<file path="config.mk">
export PLATFORM = asap7
export DESIGN_NAME = lsu_mem_master_flat
export DESIGN_NICKNAME = d
export VERILOG_FILES = /design/src/rtl/lsu_pkg.sv /design/src/rtl/lsu_mem_if.sv /design/src/rtl/lsu_align.sv /design/src/rtl/lsu_mem_master.sv /design/src/flat_wrapper.sv
export SDC_FILE = /design/constraint.sdc
export NUM_CORES = 1
export LEC_CHECK = 0
export ABC_AREA = 1
export BUFFER_PORTS_ARGS = -buffer_cell BUFx4_ASAP7_75t_R
export CORE_UTILIZATION = 40
export CORNER = BC
export CTS_CLUSTER_SIZE = 40
export DETAILED_ROUTE_END_ITERATION = 10
export PLACE_DENSITY = 0.67
export SLEW_MARGIN = 20
export SYNTH_ARGS = -nofsm -noshare
export SYNTH_HDL_FRONTEND = slang
export SYNTH_SLANG_ARGS = --single-unit
</file>
<file path="constraint.sdc">
# times in ps, capacitances in fF
create_clock -name clk -period 305 [get_ports clk]
set_clock_uncertainty 5 [all_clocks]
set_input_delay 61 -clock clk [delete_from_list [all_inputs] [get_ports clk]]
set_output_delay 61 -clock clk [all_outputs]
set_load 1 [all_outputs]
</file>
<file path="src/rtl/lsu_pkg.sv">
// Shared constants for the load/store unit: RISC-V funct3 size codes,
// error cause codes and the master FSM state encoding.
package lsu_pkg;

  localparam logic [2:0] F3_B  = 3'b000;
  localparam logic [2:0] F3_H  = 3'b001;
  localparam logic [2:0] F3_W  = 3'b010;
  localparam logic [2:0] F3_BU = 3'b100;
  localparam logic [2:0] F3_HU = 3'b101;

  localparam logic [1:0] ERR_NONE  = 2'b00;
  localparam logic [1:0] ERR_MISAL = 2'b01;
  localparam logic [1:0] ERR_ILL   = 2'b10;
  localparam logic [1:0] ERR_TMO   = 2'b11;

  typedef enum logic [1:0] {
    ST_IDLE = 2'd0,
    ST_BUSY = 2'd1,
    ST_RESP = 2'd2
  } lsu_state_e;

endpackage

</file>
<file path="src/rtl/lsu_mem_if.sv">
// Word-wide data-memory bus between the load/store master and its responder.
interface lsu_mem_if #(
  parameter int unsigned ADDR_W = 32
) ();

  logic              mem_req;
  logic              mem_we;
  logic [ADDR_W-1:0] mem_addr;
  logic [3:0]        mem_be;
  logic [31:0]       mem_wdata;
  logic              mem_ack;
  logic [31:0]       mem_rdata;

  modport master (
    output mem_req, mem_we, mem_addr, mem_be, mem_wdata,
    input  mem_ack, mem_rdata
  );

  modport slave (
    input  mem_req, mem_we, mem_addr, mem_be, mem_wdata,
    output mem_ack, mem_rdata
  );

endinterface

</file>
<file path="src/rtl/lsu_align.sv">
// Combinational byte-lane steering: store enables/replication, legality
// flags for the incoming request, and extension of the returned load word.
module lsu_align
  import lsu_pkg::*;
(
  input  logic [2:0]  req_funct3,
  input  logic        req_we,
  input  logic [1:0]  req_addr_lo,
  input  logic [31:0] req_wdata,
  output logic [3:0]  req_be,
  output logic [31:0] req_lane_wdata,
  output logic        req_illegal,
  output logic        req_misaligned,
  input  logic [2:0]  rsp_funct3,
  input  logic [1:0]  rsp_addr_lo,
  input  logic [31:0] rsp_rdata,
  output logic [31:0] rsp_load_data
);

  logic [7:0]  ld_byte;
  logic [15:0] ld_half;

  // Loads always read the full word; only stores narrow the enables.
  always_comb begin
    req_be         = 4'b1111;
    req_lane_wdata = req_wdata;
    if (req_we) begin
      case (req_funct3)
        F3_B: begin
          req_be         = 4'b0001 << req_addr_lo;
          req_lane_wdata = {4{req_wdata[7:0]}};
        end
        F3_H: begin
          req_be         = req_addr_lo[1] ? 4'b1100 : 4'b0011;
          req_lane_wdata = {2{req_wdata[15:0]}};
        end
        default: ;
      endcase
    end
  end

  always_comb begin
    req_illegal    = 1'b0;
    req_misaligned = 1'b0;
    case (req_funct3)
      F3_B:         req_illegal = 1'b0;
      F3_H:         req_misaligned = req_addr_lo[0];
      F3_W:         req_misaligned = |req_addr_lo;
      F3_BU:        req_illegal = req_we;
      F3_HU: begin
        req_illegal    = req_we;
        req_misaligned = req_addr_lo[0];
      end
      default:      req_illegal = 1'b1;
    endcase
  end

  always_comb begin
    ld_byte = rsp_rdata[7:0];
    case (rsp_addr_lo)
      2'd0: ld_byte = rsp_rdata[7:0];
      2'd1: ld_byte = rsp_rdata[15:8];
      2'd2: ld_byte = rsp_rdata[23:16];
      2'd3: ld_byte = rsp_rdata[31:24];
      default: ;
    endcase
    ld_half = rsp_addr_lo[1] ? rsp_rdata[31:16] : rsp_rdata[15:0];

    case (rsp_funct3)
      F3_B:    rsp_load_data = {{24{ld_byte[7]}}, ld_byte};
      F3_BU:   rsp_load_data = {24'h000000, ld_byte};
      F3_H:    rsp_load_data = {{16{ld_half[15]}}, ld_half};
      F3_HU:   rsp_load_data = {16'h0000, ld_half};
      default: rsp_load_data = rsp_rdata;
    endcase
  end

endmodule

</file>
<file path="src/rtl/lsu_mem_master.sv">
// Load/store initiator: accepts one core request, issues a single word
// access on the memory bus and returns a done pulse with extended data.
module lsu_mem_master
  import lsu_pkg::*;
#(
  parameter int unsigned TIMEOUT_CYCLES = 0,
  parameter int unsigned ADDR_W         = 32
) (
  input  logic              clk,
  input  logic              rst,
  input  logic              cpu_req,
  input  logic              cpu_we,
  input  logic [2:0]        cpu_funct3,
  input  logic [ADDR_W-1:0] cpu_addr,
  input  logic [31:0]       cpu_wdata,
  output logic              stall,
  output logic              done,
  output logic [31:0]       load_data,
  output logic              err,
  output logic [1:0]        err_cause,
  lsu_mem_if.master         mem
);

  localparam logic [31:0] TMO_LAST = 32'(TIMEOUT_CYCLES) - 32'd1;

  lsu_state_e        state_reg;
  logic              we_reg;
  logic [2:0]        funct3_reg;
  logic [1:0]        addr_lo_reg;
  logic              mem_req_reg;
  logic              mem_we_reg;
  logic [ADDR_W-1:0] mem_addr_reg;
  logic [3:0]        mem_be_reg;
  logic [31:0]       mem_wdata_reg;
  logic              done_reg;
  logic              err_reg;
  logic [1:0]        err_cause_reg;
  logic [31:0]       load_data_reg;
  logic [31:0]       tmo_cnt_reg;

  logic [3:0]        req_be;
  logic [31:0]       req_lane_wdata;
  logic              req_illegal;
  logic              req_misaligned;
  logic [31:0]       rsp_load_data;

  lsu_align u_align (
    .req_funct3     (cpu_funct3),
    .req_we         (cpu_we),
    .req_addr_lo    (cpu_addr[1:0]),
    .req_wdata      (cpu_wdata),
    .req_be         (req_be),
    .req_lane_wdata (req_lane_wdata),
    .req_illegal    (req_illegal),
    .req_misaligned (req_misaligned),
    .rsp_funct3     (funct3_reg),
    .rsp_addr_lo    (addr_lo_reg),
    .rsp_rdata      (mem.mem_rdata),
    .rsp_load_data  (rsp_load_data)
  );

  always_ff @(posedge clk) begin
    if (rst) begin
      state_reg     <= ST_IDLE;
      we_reg        <= 1'b0;
      funct3_reg    <= 3'b000;
      addr_lo_reg   <= 2'b00;
      mem_req_reg   <= 1'b0;
      mem_we_reg    <= 1'b0;
      mem_addr_reg  <= '0;
      mem_be_reg    <= 4'b0000;
      mem_wdata_reg <= 32'h0;
      done_reg      <= 1'b0;
      err_reg       <= 1'b0;
      err_cause_reg <= ERR_NONE;
      load_data_reg <= 32'h0;
      tmo_cnt_reg   <= 32'h0;
    end else begin
      done_reg <= 1'b0;
      case (state_reg)
        ST_IDLE: begin
          if (cpu_req) begin
            we_reg        <= cpu_we;
            funct3_reg    <= cpu_funct3;
            addr_lo_reg   <= cpu_addr[1:0];
            mem_addr_reg  <= {cpu_addr[ADDR_W-1:2], 2'b00};
            mem_be_reg    <= req_be;
            mem_wdata_reg <= req_lane_wdata;
            // Rejected requests skip the bus entirely and answer next cycle.
            if (req_illegal || req_misaligned) begin
              state_reg     <= ST_RESP;
              done_reg      <= 1'b1;
              err_reg       <= 1'b1;
              err_cause_reg <= req_illegal ? ERR_ILL : ERR_MISAL;
              load_data_reg <= 32'h0;
            end else begin
              state_reg   <= ST_BUSY;
              mem_req_reg <= 1'b1;
              mem_we_reg  <= cpu_we;
              tmo_cnt_reg <= 32'h0;
            end
          end
        end
        ST_BUSY: begin
          // An ack in the final allowed cycle wins over the timeout.
          if (mem.mem_ack) begin
            state_reg     <= ST_RESP;
            done_reg      <= 1'b1;
            mem_req_reg   <= 1'b0;
            mem_we_reg    <= 1'b0;
            err_cause_reg <= ERR_NONE;
            load_data_reg <= we_reg ? 32'h0 : rsp_load_data;
          end else if (TIMEOUT_CYCLES != 0 && tmo_cnt_reg == TMO_LAST) begin
            state_reg     <= ST_RESP;
            done_reg      <= 1'b1;
            err_reg       <= 1'b1;
            err_cause_reg <= ERR_TMO;
            mem_req_reg   <= 1'b0;
            mem_we_reg    <= 1'b0;
            load_data_reg <= 32'h0;
          end else begin
            tmo_cnt_reg <= tmo_cnt_reg + 32'd1;
          end
        end
        ST_RESP: begin
          state_reg <= ST_IDLE;
          err_reg   <= 1'b0;
        end
        default: state_reg <= ST_IDLE;
      endcase
    end
  end

  assign stall         = (state_reg == ST_IDLE && cpu_req) || (state_reg == ST_BUSY);
  assign done          = done_reg;
  assign err           = err_reg;
  assign err_cause     = err_cause_reg;
  assign load_data     = load_data_reg;
  assign mem.mem_req   = mem_req_reg;
  assign mem.mem_we    = mem_we_reg;
  assign mem.mem_addr  = mem_addr_reg;
  assign mem.mem_be    = mem_be_reg;
  assign mem.mem_wdata = mem_wdata_reg;

endmodule

</file>
<file path="src/flat_wrapper.sv">
// flat-port wrapper written by rule: the top's interface ports become plain ports
module lsu_mem_master_flat import lsu_pkg::*;
#(
  parameter int unsigned TIMEOUT_CYCLES = 0,
  parameter int unsigned ADDR_W         = 32
)
  (clk, rst, cpu_req, cpu_we, cpu_funct3, cpu_addr, cpu_wdata, stall, done, load_data, err, err_cause, mem_mem_req, mem_mem_we, mem_mem_addr, mem_mem_be, mem_mem_wdata, mem_mem_ack, mem_mem_rdata);
  lsu_mem_if #(.ADDR_W(ADDR_W)) mem_i ();
  input  logic clk;
  input  logic rst;
  input  logic cpu_req;
  input  logic cpu_we;
  input  logic [2:0] cpu_funct3;
  input  logic [ADDR_W-1:0] cpu_addr;
  input  logic [31:0] cpu_wdata;
  output logic stall;
  output logic done;
  output logic [31:0] load_data;
  output logic err;
  output logic [1:0] err_cause;
  output wire logic [$bits(mem_i.mem_req)-1:0] mem_mem_req;
  output wire logic [$bits(mem_i.mem_we)-1:0] mem_mem_we;
  output wire logic [$bits(mem_i.mem_addr)-1:0] mem_mem_addr;
  output wire logic [$bits(mem_i.mem_be)-1:0] mem_mem_be;
  output wire logic [$bits(mem_i.mem_wdata)-1:0] mem_mem_wdata;
  input wire logic [$bits(mem_i.mem_ack)-1:0] mem_mem_ack;
  input wire logic [$bits(mem_i.mem_rdata)-1:0] mem_mem_rdata;
  assign mem_mem_req = mem_i.mem_req;
  assign mem_mem_we = mem_i.mem_we;
  assign mem_mem_addr = mem_i.mem_addr;
  assign mem_mem_be = mem_i.mem_be;
  assign mem_mem_wdata = mem_i.mem_wdata;
  assign mem_i.mem_ack = mem_mem_ack;
  assign mem_i.mem_rdata = mem_mem_rdata;
  lsu_mem_master #(.TIMEOUT_CYCLES(TIMEOUT_CYCLES), .ADDR_W(ADDR_W)) u_core (.clk(clk), .rst(rst), .cpu_req(cpu_req), .cpu_we(cpu_we), .cpu_funct3(cpu_funct3), .cpu_addr(cpu_addr), .cpu_wdata(cpu_wdata), .stall(stall), .done(done), .load_data(load_data), .err(err), .err_cause(err_cause), .mem(mem_i));
endmodule
</file>
==> results of run 1 <==
synth_stat cells, types with 7 or more instances:
cell | count | area (um^2)
NAND2x1 | 138 | 12.07
INVx1 | 131 | 5.730
OA21x2 | 120 | 12.25
DFFHQNx1 | 112 | 32.66
AOI21x1 | 57 | 6.648
BUFx2 | 38 | 2.770
OAI21x1 | 29 | 3.383
AO21x1 | 23 | 2.012
AOI22x1 | 15 | 2.187
AOI221x1 | 14 | 2.858
AND3x1 | 10 | 0.8748
NOR2x1 | 7 | 0.6124
cell usage in the layout (no fill, tap or decap), types with 2 or more instances in the layout:
cell and instances:
BUFx3 13, INVx2 3, OAI21x1 29, NAND3x1 2, NAND2x1 137, NAND2x2 5, BUFx4 217, INVx1 130
TIELOx1 2, AO22x1 2, OA21x2 120, INVx3 2, NOR3x2 2, AND2x2 6, NOR2x1 7, DFFHQNx1 112
AOI221x1 14, AOI22x1 15, AOI21x1 57, OR2x2 2, NOR2x2 3, BUFx6f 2, AO21x1 23, AND3x1 10
how the worst min path moves through the flow:
stage                                           from                               endpoint  slack (ps)
after floorplan           u_core.we_reg$_SDFFE_PP0P_             u_core.we_reg$_SDFFE_PP0P_          35
after global routing                   cpu_wdata[25]  u_core.mem.mem_wdata[25]$_SDFFE_PP0P_          24
final                                  cpu_wdata[28]  u_core.mem.mem_wdata[28]$_SDFFE_PP0P_          27
after detailed placement  u_core.we_reg$_SDFFE_PP0P_             u_core.we_reg$_SDFFE_PP0P_          36
after global placement    u_core.we_reg$_SDFFE_PP0P_             u_core.we_reg$_SDFFE_PP0P_          36
after CTS                              cpu_wdata[25]  u_core.mem.mem_wdata[25]$_SDFFE_PP0P_          25
logic make-up (layout without fill, tap and decap cells):
logic type / after synthesis / count (layout)
compound gates: 261 / 261
other cells: 1 / 2
flops: 112 / 112
simple gates: 176 / 176
buf+inv: 182 / 374
worst register-to-register path: cells and delay by family, from the launching register on:
kind	cells	stage delay (ps)
buffers and inverters	3	62
flip-flops	1	41
AND/OR/NAND/NOR	3	71
AO/OA/AOI/OAI	2	40
layer usage:
layer	share of wire (%)	wire length, um	vias up
M7	0	0	-
M6	0	0	0
M5	4.5	92	0
M4	14	292	93
M3	43	882	374
M2	39	796	3437
M1	-	-	2711
power by group:
group / switching [mW] / internal [mW]
clock: 0.206 / 0.117
combinational: 0.227 / 0.222
sequential: 0.0222 / 0.606
total: 0.455 / 0.945
stage by stage:
step           hold WS [ps]  worst slack, ps
6_report              26.77            35.68
5_1_grt               23.85            27.02
4_1_cts               25.31            32.77
3_5_place_dp          36.42            47.96
3_3_place_gp          36.29            50.70
2_1_floorplan         34.96            83.75
final cells by class:
class / count / area, um^2
well taps: 108 / 3.149
clock buffers: 11 / 1.268
inverters: 135 / 6.065
fillers: 1200 / 103.5
flip-flops and latches: 112 / 32.66
repair buffers: 223 / 22.66
clock inverters: 5 / 0.9623
multi-input cells: 437 / 46.20
tie cells: 2 / 0.08748
==> metrics.txt, run 1 <==
Worst-Skew Late Latency=51 ps; row count=54; Largest delay share family, worst path=buffers and inverters; first-pass GRT wire length=3251 um; Placed Cells=1017; crit-path max cell delay=48 ps; crit end category=primary output; DRC viols=0; hold depth=3; Port Buffer Count=208; busiest grt layer=M2; post-synthesis xor/xnor area fraction=0%; crit start category=flip-flop; post-synthesis adder-cell area fraction=0%; Max Cap Viol=0; Max VDD drop=4441 uV; number of global-route vias before repair=6474; vias=6615; clk root buf=BUFx4; TritonCTS clock tree=done; worst reg-to-reg setup slack=73 ps; Post-CTS Setup Repair Bufs=0; syn_area_per_cell=0.1214 um^2; share of cells above drive strength 1=41.51%; Area after DPL=110.8 um^2; pin count of the biggest net entering global routing=55; Post-CTS Hold Buffers=0; M2 usage in global routing=19.67%; Clock transition at path regs=26 ps; GRT Overall Usage=8.869%; Non-Filler Instances=1033; routed len/inst=1.996 um; Tightest Pin Transition=110.9 ps; worst hold-check path type=input port to flip-flop; DRT iter0 DRCs=143; worst reg2reg startpoint=u_core.state_reg[1]$_SDFFE_PP0P_; Max Slew Vio Count=0; core area=216.5 um^2; routability congestion estimate from global placement=0.5673; Compound-Gate Fraction of Synth Area=33.44%; PostCTS Resize Cnt=0; simple-gate share of the synthesized area=18.49%; Final Cycle Share=88.30%; CP bufs+invs=2; TNS Setup=0 ps; Pre-antenna DRT Iters=4; Register-to-Register Path Depth=8; mapped cell area=88.87 um^2; Sink Count=112; DIE WIDTH=16.91 um; Design Power=1.400 mW; status=finished clean; height of the die=16.91 um; Hold Fails Final Rpt=0; Antenna Nets Post-Route=0; RSZ-0062 raised after global routing=no; Async SR Flop Fraction=0%; Min Clock Period, post-route=269.3 ps; final instance area=113.1 um^2; Final Setup Violations=0; Starting Density=41.04%; sequential element share of the synthesized area=36.75%; Via density=6.404; total routed wirelength=2062 um; PD cells=12390 nW/um^2; origin of the worst setup path=u_core.state_reg[0]$_SDFFE_PP0P_; Cell Chain, Critical Path=AND2x2 -> NAND2x2 -> BUFx3 -> NAND2x1 -> BUFx4; total global routing overflow=0; H-tree lvl count=3; #FFs+latches synth=112; Worst Path Required=239 ps; ANT cells=0; TritonCTS Buffers=9; clock buffer depth=2; critical path fanouts, max=16; Syn. warnings=1; area grow syn2layout=27.22%; grt M3 use=15.50%; Pleak=69.73 nW; I/O Pins=211; Die ar.=285.8 um^2; fmax=3.713 GHz; CP Class=flip-flop to primary output; Final Util=52.22%; worst rel slew slack=65.34%; WP depth=5; largest family of logic cells by synthesized area=compound AO/OA/AOI/OAI gates; worst reg2reg path endpoint=u_core.load_data[29]$_SDFFE_PP0P_; M4 Use GR=5.809%; Setup crit end=stall; Nets=1024; Critical-path top delay cell=DFFHQNx1; post-detail-place hpwl=1588 um; Netlist cell types=29; Post-synth top flop=DFFHQNx1; data arrival time of the critical path=203 ps; Syn Inst Count=732
Power figures use the tool's default switching activity.
==> run 2: changes to the inputs <==
Settings changed: CELL_PAD_IN_SITES_DETAIL_PLACEMENT set to 1, CELL_PAD_IN_SITES_GLOBAL_PLACEMENT set to 2, CORE_UTILIZATION 40 to 35, PLACE_DENSITY 0.67 to 0.9.
==> run 2 against run 1 <==
Effect of this change: critical endpoint unchanged; non-clock buffer count down 2; hold slack lost 1.7 ps; highest routed layer unchanged; combinational power about the same; power fell by 0.67%.
==> metrics.txt, run 2 (same netlist as run 1, synthesis figures left out) <==
DR WL M3=976 um (+11%); Non-Filler Instances=1039 (+0.58%); routability congestion estimate from global placement=0.5713 (+0.71%); Flop pwr share=45.2% (+0.3 points); most common cell after layout, fill and taps aside=BUFx4; Register-to-Register Path Depth=8 (unchanged); height of the die=17.93 um (+6.1%); crit-path max cell delay=49 ps (about the same); worst rel slew slack=63.45% (-1.9 points); Post-CTS Hold Buffers=0 (unchanged); Nets=1022 (-0.20%); Sink Count=112 (unchanged); data arrival time of the critical path=214 ps (+10 ps); Placed Cells=1023 (+0.59%); Largest delay share family, worst path=simple AND/OR/NAND/NOR gates; row count=58 (+7.4%); grt M3 use=15.65% (+0.16 points); Hold Fails Final Rpt=0 (unchanged); status=finished clean; first-pass GRT wire length=3514 um (+8.1%); M2 usage in global routing=18.42% (-1.2 points); routed len/inst=2.161 um (+8.2%); area grow syn2layout=27.27% (about the same); Worst-Skew Late Latency=52 ps (about the same); PostCTS Resize Cnt=0 (unchanged); core area=248.6 um^2 (+15%); Setup crit end=stall; Max VDD drop=3137 uV (-29%); CP Class=flip-flop to primary output; Pleak=69.64 nW (-0.14%); busiest grt layer=M2; register area=32.66 um^2 (unchanged); Die ar.=321.6 um^2 (+13%); share of cells above drive strength 1=41.39% (-0.13 points); Cell Chain, Critical Path=AND2x2 -> NAND2x2 -> BUFx3 -> NAND2x1 -> BUFx4; crit start category=flip-flop; Port Buffer Count=208 (unchanged); I/O Pins=211 (unchanged); Critical-path top delay cell=DFFHQNx1; Starting Density=35.74% (-5.3 points); Final Setup Violations=0 (unchanged); post-detail-place hpwl=1742 um (+9.7%); CP bufs+invs=2 (unchanged); M2 Wirelength=877 um (+10%); Via density=6.392 (-0.19%); M4 Use GR=5.738% (-0.072 points); origin of the worst setup path=u_core.state_reg[0]$_SDFFE_PP0P_; DRT iter0 DRCs=106 (-26%); TritonCTS clock tree=done; Final Util=45.49% (-6.7 points); combinational power share=32.5% (+0.4 points); clk root buf=BUFx4; worst reg2reg path endpoint=u_core.load_data[30]$_SDFFE_PP0P_; Max Slew Vio Count=0 (unchanged); pin count of the biggest net entering global routing=52 (-5.5%); RSZ-0062 raised after global routing=no; Clock transition at path regs=28 ps (+2 ps); total routed wirelength=2245 um (+8.9%); Worst Path Required=239 ps (about the same); total global routing overflow=0 (unchanged); TritonCTS Buffers=9 (unchanged); Max Cap Viol=0 (unchanged); H-tree lvl count=3 (unchanged); multi-input combinational cell area=46.20 um^2 (unchanged); worst hold-check path type=input port to flip-flop; Final Cycle Share=91.66% (+3.4 points); Filler cells=1651 (+38%); Int Power=0.9214 mW (-2.5%); ANT cells=0 (unchanged); PD cells=12300 nW/um^2 (-0.70%); Antenna Nets Post-Route=0 (unchanged); worst reg-to-reg setup slack=66 ps (-6 ps); GRT Overall Usage=8.563% (-0.31 points); DIE WIDTH=17.93 um (+6.1%); DRC viols=0 (unchanged); Pre-antenna DRT Iters=4 (unchanged); clock buffer depth=2 (unchanged); TNS Setup=0 ps (unchanged); critical path fanouts, max=24 (+8); crit end category=primary output; vias=6641 (+0.39%); Switch Pwr=0.4696 mW (+3.2%); fmax=3.577 GHz (-3.7%); routed wl M4=300 um (+2.7%); Clock Power Share=22.4% (-0.7 points); Tightest Pin Transition=116.9 ps (+6.027 ps); hold wc startpoint=cpu_wdata[30]; most frequent cells in the layout=BUFx4, NAND2x1, INVx1; Post-CTS Setup Repair Bufs=0 (unchanged); Min Clock Period, post-route=279.6 ps (+10.26 ps); number of global-route vias before repair=6727 (+3.9%); WP depth=5 (unchanged); worst reg2reg startpoint=u_core.state_reg[1]$_SDFFE_PP0P_; sw frac=33.76% (+1.3 points)
[run 2: changes by cell type in the layout (fill, tap and decap cells not counted)]
cell / change
BUFx3: -4
BUFx6f: +2
BUFx12: -1
INVx6: +1
BUFx4f: -1
INVx5: +1
[run 2: final cells by class]
cell class	count	area share, %
multi-input combinational	437	40.85
sequential	112	28.88
timing repair buffer	221	19.98
inverter	135	5.363
tap	116	2.991
clock inverter	7	1.044
clock buffer	9	0.8122
tie	2	0.07735
[run 2: power by group through the flow]
stage / logic [mW] / registers, mW / clock network (mW)
6_report: 0.452 / 0.628 / 0.311
5_1_grt: 0.474 / 0.631 / 0.330
4_1_cts: 0.457 / 0.629 / 0.318
3_5_place_dp: 0.455 / 0.650 / 0
3_3_place_gp: 0.454 / 0.649 / 0
2_1_floorplan: 0.316 / 0.644 / 0
[run 2: how the worst min path moves through the flow]
stage	endpoint	slack (ps)	depth (start not counted)
after floorplan	u_core.we_reg$_SDFFE_PP0P_	35	1
after global placement	u_core.we_reg$_SDFFE_PP0P_	36	1
after detailed placement	u_core.we_reg$_SDFFE_PP0P_	36	1
after CTS	u_core.mem.mem_wdata[30]$_SDFFE_PP0P_	23	3
after global routing	u_core.mem.mem_wdata[30]$_SDFFE_PP0P_	22	3
final	u_core.mem.mem_wdata[30]$_SDFFE_PP0P_	25	3
[run 2: per-stage QoR]
stage	total power, mW	hold WS, ps	cell area (um^2)	worst slack [ps]
4_1_cts	1.403	23.25	113.1	18.46
6_report	1.391	25.07	113.1	25.43
3_3_place_gp	1.103	36.18	111.0	49.24
2_1_floorplan	0.9593	34.96	88.91	83.75
3_5_place_dp	1.104	36.17	111.0	44.29
5_1_grt	1.435	22.25	113.1	14.54
[run 2: per-layer routing]
| metal | up-vias | share of wire, % |
|---|---|---|
| M1 | 2707 | - |
| M2 | 3492 | 39 |
| M3 | 336 | 43 |
| M4 | 106 | 13 |
| M5 | 0 | 4.0 |
| M6 | 0 | 0 |
| M7 | - | 0 |
[run 2: tightest hold or removal path, delay by kind of cell]
kind,cells,cell delay [ps]
AND/OR/NAND/NOR,1,9
buffers and inverters,1,16
AO/OA/AOI/OAI,1,11
==> run 3: changes to the inputs <==
Settings changed: CORE_ASPECT_RATIO set to 0.9.
==> run 3 against run 2 <==
Effect of this change: cell count decreased by 0.29%; critical path type is now flip-flop to flip-flop; critical endpoint is now u_core.load_data[28]$_SDFFE_PP0P_; clock power increased by 12%; via count increased by 1.3%.
==> metrics.txt, run 3 (same netlist as run 1, synthesis figures left out) <==
Post-CTS Setup Repair Bufs=0 (unchanged); area grow syn2layout=28.63%; ANT cells=0 (unchanged); worst hold-check path type=input port to flip-flop; fmax=3.939 GHz (+10%); number of global-route vias before repair=6706 (-0.31%); Starting Density=35.75% (about the same); row count=55 (-5.2%); routed len/inst=2.167 um (+0.29%); TNS Setup=0 ps (unchanged); Non-Filler Instances=1036 (-0.29%); Max VDD drop=4079 uV (+30%); core area=248.6 um^2 (about the same); Worst-Skew Late Latency=53 ps (about the same); total routed wirelength=2245 um (unchanged); CP Class=flip-flop to flip-flop; Antenna Nets Post-Route=0 (unchanged); Pre-antenna DRT Iters=3 (-1); Cell Chain, Critical Path=INVx6 -> NOR2x2 -> AND2x4 -> AOI21x1 -> BUFx3 -> OAI21x1 -> NAND2x1 -> AOI21x1; Pleak=70.20 nW (+0.80%); crit end category=flip-flop; total global routing overflow=0 (unchanged); clock buffer depth=2 (unchanged); most common cell after layout, fill and taps aside=BUFx4; Via density=6.491 (+1.6%); height of the die=17.12 um (-4.6%); H-tree lvl count=3 (unchanged); I/O Pins=211 (unchanged); DRT iter0 DRCs=118 (+11%); Port Buffer Count=208 (unchanged); DIE WIDTH=18.80 um (+4.8%); most frequent CP cell=AOI21x1; Sink Count=112 (unchanged); Worst Path Required=340 ps (+101 ps); Die ar.=321.7 um^2 (about the same); Clock transition at path regs=29 ps (about the same); GRT Overall Usage=8.503% (-0.060 points); Nets=1025 (+0.29%); PostCTS Resize Cnt=0 (unchanged); share of cells above drive strength 1=41.58% (+0.19 points); TritonCTS clock tree=done; Final Cycle Share=83.23% (-8.4 points); post-detail-place hpwl=1753 um (+0.63%); pin count of the biggest net entering global routing=55 (+5.8%); worst rel slew slack=69.08% (+5.6 points); most frequent cells in the layout=BUFx4, NAND2x1, INVx1; Max Slew Vio Count=0 (unchanged); Min Clock Period, post-route=253.8 ps (-25.72 ps); crit-path max cell delay=71 ps (+23 ps); crit start category=flip-flop; PD cells=12530 nW/um^2 (+1.9%); Post-CTS Hold Buffers=0 (unchanged); data arrival time of the critical path=289 ps (+75 ps); DRC viols=0 (unchanged); Final Setup Violations=0 (unchanged); status=finished clean; critical path fanouts, max=16 (-33%); Tightest Pin Transition=98.95 ps (-18.00 ps); TritonCTS Buffers=9 (unchanged); routability congestion estimate from global placement=0.5581 (-2.3%); clk root buf=BUFx4; first-pass GRT wire length=3479 um (-1.0%); RSZ-0062 raised after global routing=no; Hold Fails Final Rpt=0 (unchanged); Critical-path top delay cell=DFFHQNx1; Placed Cells=1020 (-0.29%); vias=6725 (+1.3%); Max Cap Viol=0 (unchanged)
[run 3: worst paths after layout]
kind	from	end	slack, ps	cells after the start
setup / recovery	u_core.funct3_reg[1]$_SDFFE_PP0P_	u_core.load_data[28]$_SDFFE_PP0P_	51	8
hold / removal	cpu_funct3[0]	u_core.funct3_reg[0]$_SDFFE_PP0P_	25	3
setup reg to reg	u_core.funct3_reg[1]$_SDFFE_PP0P_	u_core.load_data[28]$_SDFFE_PP0P_	51	8
hold reg to reg	u_core.we_reg$_SDFFE_PP0P_	u_core.we_reg$_SDFFE_PP0P_	37	1
[run 3: power by group]
| group | leakage (nW) | total, mW | internal [mW] | switching [mW] |
|---|---|---|---|---|
| registers | 18.1 | 0.626 | 0.606 | 0.0199 |
| logic | 50.4 | 0.457 | 0.224 | 0.233 |
| clock network | 1.62 | 0.349 | 0.106 | 0.244 |
[run 3: worst max-delay path, delay by kind of cell, from the launching register on]
kind,cells,cell delay [ps]
DFF,1,71
AOI/OAI and AO/OA,3,43
and+or+nand+nor,3,62
buffers and inverters,2,54
[run 3: cell type report]
type	instances	area, um^2
multi-input cells	437	46.20
flip-flops and latches	112	32.66
inverters	135	6.065
tie cells	2	0.08748
repair buffers	224	22.92
clock buffers	9	0.9185
well taps	110	3.208
fillers	1628	134.3
clock inverters	7	2.245
[run 3: layer usage]
| metal | GRT usage [%] | up-vias | wire (um) |
|---|---|---|---|
| M1 | - | 2713 | - |
| M4 | 5.575 | 115 | 280 |
| M2 | 18.16 | 3542 | 854 |
| M3 | 15.45 | 355 | 991 |
| M6 | 0 | 0 | 0 |
| M7 | 0 | - | 0 |
| M5 | 2.950 | 0 | 118 |
[run 3: metrics by stage]
stage	util (%)	power, mW	setup slack, ps	instance area [um^2]	hold slack [ps]
final	45.98	1.433	51.15	114.3	24.93
after global placement	44.71	1.106	48.64	111.1	36.44
after floorplan	-	0.9593	83.75	88.91	34.96
after global routing	45.98	1.477	44.43	114.3	22.46
after CTS	45.98	1.443	52.37	114.3	23.27
after detailed placement	44.71	1.107	44.01	111.1	36.56
